`src/rtl/fp_pkg.sv`:
```
// Shared types and helpers for the parametrised floating-point multiplier.
package fp_pkg;

    localparam int FP_MAX_W = 64;

    typedef enum logic [1:0] {
        ZERO = 2'd0,
        NORM = 2'd1,
        INF  = 2'd2,
        NAN  = 2'd3
    } fp_class_e;

    typedef struct packed {
        logic invalid;
        logic overflow;
        logic underflow;
        logic inexact;
    } fp_flags_t;

    function automatic int fp_bias(input int exp_w);
        return (32'sd1 << (exp_w - 32'sd1)) - 32'sd1;
    endfunction

    // Canonical quiet NaN: sign 0, all-ones exponent, only the fraction MSB set.
    function automatic logic [FP_MAX_W-1:0] fp_qnan(input int exp_w, input int frac_w);
        logic [FP_MAX_W-1:0] v;
        v = (((64'd1 << exp_w) - 64'd1) << frac_w) | (64'd1 << (frac_w - 32'sd1));
        return v;
    endfunction

endpackage

```
`src/rtl/fp_round_pack.sv`:
```
// Final stage: round-to-nearest-even, range checks, special-value packing, flags.
module fp_round_pack
    import fp_pkg::*;
#(
    parameter int EXP_W  = 8,
    parameter int FRAC_W = 23,
    localparam int W     = 1 + EXP_W + FRAC_W,
    localparam int EW    = EXP_W + 2
) (
    input  logic                 i_sign,
    input  logic signed [EW-1:0] i_exp,
    input  logic [FRAC_W:0]      i_sig,
    input  logic                 i_g,
    input  logic                 i_r,
    input  logic                 i_s,
    input  fp_class_e            i_class,
    output logic [W-1:0]         o_f,
    output fp_flags_t            o_flags
);

    localparam logic [FP_MAX_W-1:0] QNAN_FULL = fp_qnan(EXP_W, FRAC_W);
    localparam logic signed [EW-1:0] E_ONE  = {{(EW-1){1'b0}}, 1'b1};
    localparam logic signed [EW-1:0] E_ZERO = {EW{1'b0}};
    localparam logic signed [EW-1:0] E_MAX  = {2'b00, {EXP_W{1'b1}}};

    logic                 w_inc;
    logic [FRAC_W+1:0]    w_sum;
    logic [FRAC_W-1:0]    w_frac;
    logic signed [EW-1:0] w_exp;

    // Rounding increment; a carry out of the significand renormalises by one.
    always_comb begin
        w_inc = i_g & (i_r | i_s | i_sig[0]);
        w_sum = {1'b0, i_sig} + {{(FRAC_W+1){1'b0}}, w_inc};
        if (w_sum[FRAC_W+1]) begin
            w_frac = w_sum[FRAC_W:1];
            w_exp  = i_exp + E_ONE;
        end else begin
            w_frac = w_sum[FRAC_W-1:0];
            w_exp  = i_exp;
        end
    end

    // Result selection by class, then overflow/flush-to-zero for finite products.
    always_comb begin
        o_f     = {W{1'b0}};
        o_flags = '{invalid: 1'b0, overflow: 1'b0, underflow: 1'b0, inexact: 1'b0};
        case (i_class)
            NAN: begin
                o_f             = QNAN_FULL[W-1:0];
                o_flags.invalid = 1'b1;
            end
            INF: begin
                o_f = {i_sign, {EXP_W{1'b1}}, {FRAC_W{1'b0}}};
            end
            ZERO: begin
                o_f = {i_sign, {EXP_W{1'b0}}, {FRAC_W{1'b0}}};
            end
            NORM: begin
                if (w_exp >= E_MAX) begin
                    o_f              = {i_sign, {EXP_W{1'b1}}, {FRAC_W{1'b0}}};
                    o_flags.overflow = 1'b1;
                    o_flags.inexact  = 1'b1;
                end else if (w_exp <= E_ZERO) begin
                    o_f               = {i_sign, {EXP_W{1'b0}}, {FRAC_W{1'b0}}};
                    o_flags.underflow = 1'b1;
                    o_flags.inexact   = 1'b1;
                end else begin
                    o_f             = {i_sign, w_exp[EXP_W-1:0], w_frac};
                    o_flags.inexact = i_g | i_r | i_s;
                end
            end
            default: begin
                o_f     = {W{1'b0}};
                o_flags = '{invalid: 1'b0, overflow: 1'b0, underflow: 1'b0, inexact: 1'b0};
            end
        endcase
    end

endmodule

```
`src/rtl/fp_mul_pipe.sv`:
```
// Pipelined IEEE-754 multiplier: operand capture, classify/multiply, normalise, round/pack.
module fp_mul_pipe
    import fp_pkg::*;
#(
    parameter int EXP_W  = 8,
    parameter int FRAC_W = 23,
    parameter int TAG_W  = 4,
    localparam int W     = 1 + EXP_W + FRAC_W
) (
    input  logic             clk,
    input  logic             rst,
    input  logic             in_valid,
    output logic             in_ready,
    input  logic [W-1:0]     a,
    input  logic [W-1:0]     b,
    input  logic [TAG_W-1:0] in_tag,
    output logic             out_valid,
    input  logic             out_ready,
    output logic [W-1:0]     f,
    output logic [TAG_W-1:0] out_tag,
    output logic [3:0]       flags
);

    localparam int SIG_W  = FRAC_W + 1;
    localparam int PROD_W = 2 * SIG_W;
    localparam int EW     = EXP_W + 2;
    localparam logic signed [EW-1:0] E_BIAS = EW'(fp_bias(EXP_W));
    localparam logic signed [EW-1:0] E_ONE  = {{(EW-1){1'b0}}, 1'b1};

    function automatic fp_class_e classify(input logic [EXP_W-1:0] e, input logic [FRAC_W-1:0] m);
        if (e == {EXP_W{1'b0}})      return ZERO;
        else if (e == {EXP_W{1'b1}}) return (m == {FRAC_W{1'b0}}) ? INF : NAN;
        else                         return NORM;
    endfunction

    logic w_en;

    logic             r0_valid;
    logic [W-1:0]     r0_a, r0_b;
    logic [TAG_W-1:0] r0_tag;

    fp_class_e            w_cls_a, w_cls_b, w_cls1;
    logic signed [EW-1:0] w_exp1;
    logic [PROD_W-1:0]    w_prod1;

    logic                 r1_valid, r1_sign;
    logic [TAG_W-1:0]     r1_tag;
    fp_class_e            r1_class;
    logic signed [EW-1:0] r1_exp;
    logic [PROD_W-1:0]    r1_prod;

    logic [PROD_W-1:0]    w_norm2;
    logic signed [EW-1:0] w_exp2;

    logic                 r2_valid, r2_sign, r2_g, r2_r, r2_s;
    logic [TAG_W-1:0]     r2_tag;
    fp_class_e            r2_class;
    logic signed [EW-1:0] r2_exp;
    logic [FRAC_W:0]      r2_sig;

    logic [W-1:0]     w_f3;
    fp_flags_t        w_flags3;
    logic             r_out_valid;
    logic [W-1:0]     r_f;
    logic [TAG_W-1:0] r_tag;
    fp_flags_t        r_flags;

    assign w_en      = !r_out_valid | out_ready;
    assign in_ready  = w_en;
    assign out_valid = r_out_valid;
    assign f         = r_f;
    assign out_tag   = r_tag;
    assign flags     = r_flags;

    // Operand capture register.
    always_ff @(posedge clk) begin
        if (rst) begin
            r0_valid <= 1'b0;
            r0_a     <= {W{1'b0}};
            r0_b     <= {W{1'b0}};
            r0_tag   <= {TAG_W{1'b0}};
        end else if (w_en) begin
            r0_valid <= in_valid;
            r0_a     <= a;
            r0_b     <= b;
            r0_tag   <= in_tag;
        end
    end

    // S1: classify both operands, pick the special-case result class, multiply significands.
    always_comb begin
        w_cls_a = classify(r0_a[W-2:FRAC_W], r0_a[FRAC_W-1:0]);
        w_cls_b = classify(r0_b[W-2:FRAC_W], r0_b[FRAC_W-1:0]);
        if (w_cls_a == NAN || w_cls_b == NAN ||
            (w_cls_a == ZERO && w_cls_b == INF) || (w_cls_a == INF && w_cls_b == ZERO)) begin
            w_cls1 = NAN;
        end else if (w_cls_a == INF || w_cls_b == INF) begin
            w_cls1 = INF;
        end else if (w_cls_a == ZERO || w_cls_b == ZERO) begin
            w_cls1 = ZERO;
        end else begin
            w_cls1 = NORM;
        end
        w_exp1  = $signed({2'b00, r0_a[W-2:FRAC_W]}) + $signed({2'b00, r0_b[W-2:FRAC_W]}) - E_BIAS;
        w_prod1 = {{SIG_W{1'b0}}, 1'b1, r0_a[FRAC_W-1:0]} * {{SIG_W{1'b0}}, 1'b1, r0_b[FRAC_W-1:0]};
    end

    // S1 pipeline register.
    always_ff @(posedge clk) begin
        if (rst) begin
            r1_valid <= 1'b0;
            r1_sign  <= 1'b0;
            r1_tag   <= {TAG_W{1'b0}};
            r1_class <= ZERO;
            r1_exp   <= {EW{1'b0}};
            r1_prod  <= {PROD_W{1'b0}};
        end else if (w_en) begin
            r1_valid <= r0_valid;
            r1_sign  <= r0_a[W-1] ^ r0_b[W-1];
            r1_tag   <= r0_tag;
            r1_class <= w_cls1;
            r1_exp   <= w_exp1;
            r1_prod  <= w_prod1;
        end
    end

    // S2: left-align the product so the hidden bit sits in the MSB.
    always_comb begin
        if (r1_prod[PROD_W-1]) begin
            w_norm2 = r1_prod;
            w_exp2  = r1_exp + E_ONE;
        end else begin
            w_norm2 = {r1_prod[PROD_W-2:0], 1'b0};
            w_exp2  = r1_exp;
        end
    end

    // S2 pipeline register: kept significand plus guard, round and sticky.
    always_ff @(posedge clk) begin
        if (rst) begin
            r2_valid <= 1'b0;
            r2_sign  <= 1'b0;
            r2_tag   <= {TAG_W{1'b0}};
            r2_class <= ZERO;
            r2_exp   <= {EW{1'b0}};
            r2_sig   <= {SIG_W{1'b0}};
            r2_g     <= 1'b0;
            r2_r     <= 1'b0;
            r2_s     <= 1'b0;
        end else if (w_en) begin
            r2_valid <= r1_valid;
            r2_sign  <= r1_sign;
            r2_tag   <= r1_tag;
            r2_class <= r1_class;
            r2_exp   <= w_exp2;
            r2_sig   <= w_norm2[PROD_W-1:FRAC_W+1];
            r2_g     <= w_norm2[FRAC_W];
            r2_r     <= w_norm2[FRAC_W-1];
            r2_s     <= |w_norm2[FRAC_W-2:0];
        end
    end

    fp_round_pack #(
        .EXP_W  (EXP_W),
        .FRAC_W (FRAC_W)
    ) u_round_pack (
        .i_sign  (r2_sign),
        .i_exp   (r2_exp),
        .i_sig   (r2_sig),
        .i_g     (r2_g),
        .i_r     (r2_r),
        .i_s     (r2_s),
        .i_class (r2_class),
        .o_f     (w_f3),
        .o_flags (w_flags3)
    );

    // S3 output register; holds while the consumer stalls.
    always_ff @(posedge clk) begin
        if (rst) begin
            r_out_valid <= 1'b0;
            r_f         <= {W{1'b0}};
            r_tag       <= {TAG_W{1'b0}};
            r_flags     <= '{invalid: 1'b0, overflow: 1'b0, underflow: 1'b0, inexact: 1'b0};
        end else if (w_en) begin
            r_out_valid <= r2_valid;
            r_f         <= w_f3;
            r_tag       <= r2_tag;
            r_flags     <= w_flags3;
        end
    end

endmodule

```
`config.mk`:
```
export PLATFORM = asap7
export DESIGN_NAME = fp_mul_pipe
export DESIGN_NICKNAME = d
export VERILOG_FILES = /design/src/rtl/fp_pkg.sv /design/src/rtl/fp_round_pack.sv /design/src/rtl/fp_mul_pipe.sv
export SDC_FILE = /design/constraint.sdc
export NUM_CORES = 2
export LEC_CHECK = 0
export BUFFER_PORTS_ARGS = -buffer_cell BUFx4_ASAP7_75t_R
export CORE_MARGIN = 1.5
export CORE_UTILIZATION = 55
export CORNER = TC
export CTS_CLUSTER_DIAMETER = 50
export DETAILED_ROUTE_END_ITERATION = 12
export PLACE_DENSITY = 0.79
export SKIP_LAST_GASP = 1
export SLEW_MARGIN = 0
export SYNTH_ARGS = -nofsm -noshare
export SYNTH_HDL_FRONTEND = slang
export SYNTH_SLANG_ARGS = --single-unit
```
`constraint.sdc`:
```
# times in ps, capacitances in fF
create_clock -name clk -period 1600 [get_ports clk]
set_clock_uncertainty 15 [all_clocks]
set_input_delay 240 -clock clk [delete_from_list [all_inputs] [get_ports clk]]
set_output_delay 240 -clock clk [all_outputs]
set_load 5 [all_outputs]
```
# Yosys cells after proc, flatten, opt, wreduce, memory -nomap -nowiden
# Cells that the tools add are included.
# word_totals
ff_bits	221
input_bits	72
out_inout_bits	42
wordCells	89
# classes
n_addsub	5
mul	1
magnitude_cmp	2
n_eq_ne	9
mux	23
n_bitwise	7
reduce_logical	16
# ops
op	n
one-hot mux 32 bit (4 select lines)	1
2-to-1 mux 31 bit	2
multiplier 24 x 24 -> 48 bit	1
2-to-1 mux 48 bit	1
zero test 23 bit	2
adder 24 x 1 -> 25 bit	1
2-to-1 mux 23 bit	1
OR reduction 22 bit	1
adder 10 x 2 -> 10 bit, second input constant	2
2-to-1 mux 10 bit	2
== test 8 bit, second input constant	2
zero test 8 bit	2
== test 2 bit, second input constant	6
2-to-1 mux 2 bit	6
>= comparator 10 x 9 -> 1 bit, second input constant	1
<= comparator 10 x 1 -> 1 bit, second input constant	1
subtractor 9 x 7 -> 10 bit, second input constant	1
adder 8 x 8 -> 9 bit	1
2-to-1 mux 1 bit	9
zero test 2 bit	3
logical OR 1 bit	5
OR 1 bit	5
2-to-1 mux 3 bit	1
== test 2 x 1 -> 1 bit, second input constant	1
4 further kinds	5

# Depth between registers and ports, before layout
# logic_depth
depth_word	9
depth_mapped	30

# Modules after synthesis
# Synthesis repeated with hierarchy kept, for this count alone.
# hier_totals
hier_cells	3794
hier_area_um2	424.701
# by_module_without_submodules
mod	n_inst	cells_per_inst	area_per_inst_um2
fp_mul_pipe	1	3610	404.260
fp_round_pack	1	184	20.441

# Worst setup path after synthesis
# No wires, ideal clock.
# synth_path
path_type	reg2reg
start	register r0_a[0]
end	register r1_prod[41]
arrival_time_ps	1037.3
slack_ps	527.3
path_stages_with_launch	31
n_path_buf	4
synth_period_minus_slack_ps	1072.7
path_cell_list	DFFHQNx1 > BUFx2 > BUFx2 > BUFx2 > BUFx2 > NOR2x1 > FAx1 > INVx1 > FAx1 > OR3x1 > OA21x2 > OAI22x1 > AO22x1 > XOR2x2 > XOR2x2 > FAx1 > MAJx2 > MAJx2 > INVx1 > FAx1 > INVx1 > FAx1 > MAJx2 > AOI211x1 > OA21x2 > AO21x1 > AO21x1 > AO21x1 > AOI221x1 > OA211x2 > AO221x1
# synth_via
elab_chain_cells	1
# synth_lines
item	line	rtl
start: declaration	fp_mul_pipe.sv:39	logic [W-1:0] r0_a, r0_b;
start signal: assignment	fp_mul_pipe.sv:79	r0_a <= {W{1'b0}};
multiplier 24 x 24 -> 48 bit	fp_mul_pipe.sv:105	w_prod1 = {{SIG_W{1'b0}}, 1'b1, r0_a[FRAC_W-1:0]} * {{SIG_W{1'b0}}, 1'b1, r0_b[FRAC_W-1:0]};
end signal: assignment	fp_mul_pipe.sv:116	r1_prod <= {PROD_W{1'b0}};
end signal: assignment	fp_mul_pipe.sv:123	r1_prod <= w_prod1;
end: declaration	fp_mul_pipe.sv:50	logic [PROD_W-1:0] r1_prod;
# No other way between the ends.
# A chain may end at the register's enable or synchronous reset.

# Worst setup path after layout
# layout_path
start	register r0_a[7]
end	register r1_prod[41]
# Same word-level chain as after synthesis.

==> impl_metrics.json <==
{
  "leakagePower_uw": 0.347,
  "seqPwrFrac_pct": 17.3,
  "dieArea_um2": 919,
  "die_x_um": 30.3,
  "grt_use_total_pct": 10.7,
  "tightest_slew_ps": 281,
  "seq_area_um2": 64.5,
  "grt_pass1_wl_um": 13200,
  "ys_seq_area_share_pct": 15.7,
  "switching_share_pct": 44.8,
  "cts_resized": 0,
  "place_congestion": 0.615,
  "drive_gt1_share_pct": 25.7,
  "startpoint": "r0_a[7]$_SDFFE_PP0P_",
  "period_minus_slack_ps": 1118,
  "clk_root_buffer_cell": "BUFx8",
  "cp_max_fo": 14,
  "postCtsSetupBuffers": 0,
  "powerDensity_nw_per_um2": 3170,
  "setup-tns-final_ps": 0,
  "hold_path.startpoint": "f[0]$_SDFFE_PP0P_",
  "synth_seq_cells": 221,
  "yosys_warnings": 1,
  "nFillCells": 3785,
  "avgSynthCellArea_um2": 0.113,
  "cts_tree": "done",
  "pre_cts_ws_ps": 487,
  "hp-class": "flop to flop",
  "slew-limit-headroom_pct": 12.3,
  "wl_um": 8060,
  "core_um2": 736,
  "max_stage_delay_ps": 122,
  "finalHoldViolCount": 0,
  "path_buf_inv": 4,
  "overflow": 0,
  "crit_family": "adder cells",
  "drc": 0,
  "syn_nets": 4187,
  "cts_sinks": 221,
  "ys_async_sr_fraction_pct": 0,
  "synth.distinct_cells": 40,
  "h-tree-depth": 1,
  "p_switching_uw": 603,
  "area_growth_pct": 3.50,
  "cts.hold.buffers_added": 0,
  "nNetsFinal": 4143,
  "finalMaxSlewViolations": 0,
  "antennaDiodeCount": 0,
  "numCtsBuffers": 16,
  "rows": 100,
  "ir_worst_vdd_mv": 2.31,
  "path_class": "flop to flop",
  "dp_hpwl_um": 6220,
  "wl_per_cell_um": 2.09,
  "power.share.combinational_pct": 71.7,
  "route.antenna.remaining_nets": 0,
  "worst_slack_ps": 482,
  "crit_required_ps": 1655,
  "r2r_start": "r0_a[7]$_SDFFE_PP0P_",
  "routed_via_density": 7.18,
  "drtIter0Drc": 867,
  "io_pins": 114,
  "synth_top_flop_cell": "DFFHQNx1",
  "grt_pass1_vias": 26200,
  "p_clk_share_pct": 11.0,
  "startpoint_type": "flop",
  "syn-cell-area_um2": 410,
  "via_count": 27700,
  "status": "completed",
  "cp.arrival_ps": 1172,
  "cp_common_cell": "FAx1",
  "fmax_mhz": 895,
  "drt-pass1-iter-count": 5,
  "start_util_pct": 55.7,
  "rsz0062_at_grt": "no",
  "period_share_pct": 69.8,
  "grt_max_degree": 128,
  "worstSetupEndpointType": "flop",
  "clkLatencyLatePin_ps": 89,
  "dieHeight_um": 30.3,
  "cp_slowest_cell": "DFFHQNx1",
  "maxCapViolCount": 0,
  "internal_power_uw": 741,
  "clock_path_buffers": 3,
  "setup_viol": 0,
  "port_buffers": 113,
  "syn_inst": 3640,
  "multi_input_area_um2": 291,
  "clk_pin_slew_ps": 19
}
## path summary, 6_finish.rpt
kind	end	slack, ps	depth (start not counted)
worst max-delay path	r1_prod[41]$_SDFFE_PP0P_	482	25
worst min-delay path	f[0]$_SDFFE_PP0P_	39	1
worst max register to register	r1_prod[41]$_SDFFE_PP0P_	482	25
worst min register to register	f[0]$_SDFFE_PP0P_	39	1
## synthesized netlist by cell type (2+ instances only)
cell	n	area, um^2
AND2x2	66	5.77
FAx1	475	97.0
AO22x1	4	0.525
AOI221x1	4	0.816
NAND2x1	184	16.1
BUFx3	2	0.175
NOR3x1	5	0.802
AO32x1	23	2.68
OAI22x1	13	1.90
OAI21x1	34	3.97
AO211x2	4	0.933
OR5x1	8	0.933
OA211x2	160	18.7
INVx1	883	38.6
OR2x2	140	12.2
DFFHQNx1	221	64.4
AOI21x1	20	2.33
XOR2x2	96	15.4
OA21x2	77	7.86
OR3x1	75	6.56
BUFx2	223	16.3
AOI211x1	11	1.92
AND3x1	35	3.06
NOR2x1	564	49.3
XNOR2x2	133	21.3
AND5x1	17	1.98
AO221x1	10	1.46
MAJx2	45	5.90
AO21x1	43	3.76
NAND3x1	6	0.962
OR4x1	20	2.04
BUFx6f	2	0.292
AND4x1	28	2.86
OA31x2	3	0.656
## area by class of cell
type                    count  area share, %
flip-flops and latches    221           15.2
inverters                 883           9.11
multi-input cells        2309           68.4
repair buffers            165           3.87
clock inverters             6          0.319
well taps                 251           1.72
clock buffers              22           1.38
## routing by layer
metal  track usage, %  routed length [um]  vias to the layer above
M2               26.2                2760                    15700
M6                  0                   0                        0
M4               3.58                1250                      151
M5               1.10                 130                        0
M1                  -                   -                     9821
M7                  0                   0                        -
M3               21.3                3920                     2034
## flip-flops by register name (all words and copies together), names as in the netlist, 2 cells and up
| register | flops |
|---|---|
| r0_tag | 4 |
| flags | 4 |
| f | 32 |
| r1_exp | 10 |
| r0_a | 32 |
| r2_class | 2 |
| r2_sig | 24 |
| r2_tag | 4 |
| r2_exp | 10 |
| out_tag | 4 |
| r1_prod | 48 |
| r1_tag | 4 |
| r0_b | 32 |
| r1_class | 2 |
## power groups by stage
stage / logic (uW) / clock network [uW] / registers, uW
5_1_grt: 1010 / 154 / 235
3_3_place_gp: 954 / 0 / 238
6_report: 964 / 147 / 233
3_5_place_dp: 964 / 0 / 238
4_1_cts: 964 / 149 / 233
2_1_floorplan: 889 / 0 / 234
## through the flow
| step | total power (uW) | instance area [um^2] | util, % | hold slack [ps] | std cells |
|---|---|---|---|---|---|
| floorplan | 1120 | 410 | - | 35.5 | 3640 |
| global placement | 1190 | 417 | 56.7 | 37.4 | 3829 |
| detailed placement | 1200 | 417 | 56.7 | 39.1 | 3829 |
| CTS | 1350 | 425 | 57.7 | 39.1 | 3857 |
| global route | 1400 | 425 | 57.7 | 40.5 | 3857 |
| finish | 1340 | 425 | 57.7 | 38.8 | 3857 |
## kinds of logic (layout without fill, tap and decap cells)
family,Yosys count,count (layout),share of synthesized area (%)
and+or+nand+nor,1150,1150,25.1
buffers and inverters,1110,1076,13.5
adders and majority gates,520,520,25.1
AOI/OAI and AO/OA,410,410,11.7
xor gates and xnor gates,229,229,8.95
DFF,221,221,15.7
## placed cells by master (no fill, tap or decap), types with 23 or more instances in the layout
| master | synthesis | layout |
|---|---|---|
| BUFx3 | 2 | 48 |
| INVx1 | 883 | 881 |
| AND3x1 | 35 | 35 |
| NOR2x1 | 564 | 564 |
| DFFHQNx1 | 221 | 219 |
| MAJx2 | 45 | 45 |
| AO21x1 | 43 | 43 |
| AND4x1 | 28 | 28 |
| AND2x2 | 66 | 66 |
| FAx1 | 475 | 475 |
| OAI21x1 | 34 | 34 |
| NAND2x1 | 184 | 184 |
| OR2x2 | 140 | 140 |
| XOR2x2 | 96 | 96 |
| OA21x2 | 77 | 77 |
| OR3x1 | 75 | 75 |
| AO32x1 | 23 | 23 |
| XNOR2x2 | 133 | 133 |
| BUFx4 | 0 | 113 |
| OA211x2 | 160 | 160 |
Power figures use the tool's default switching activity.
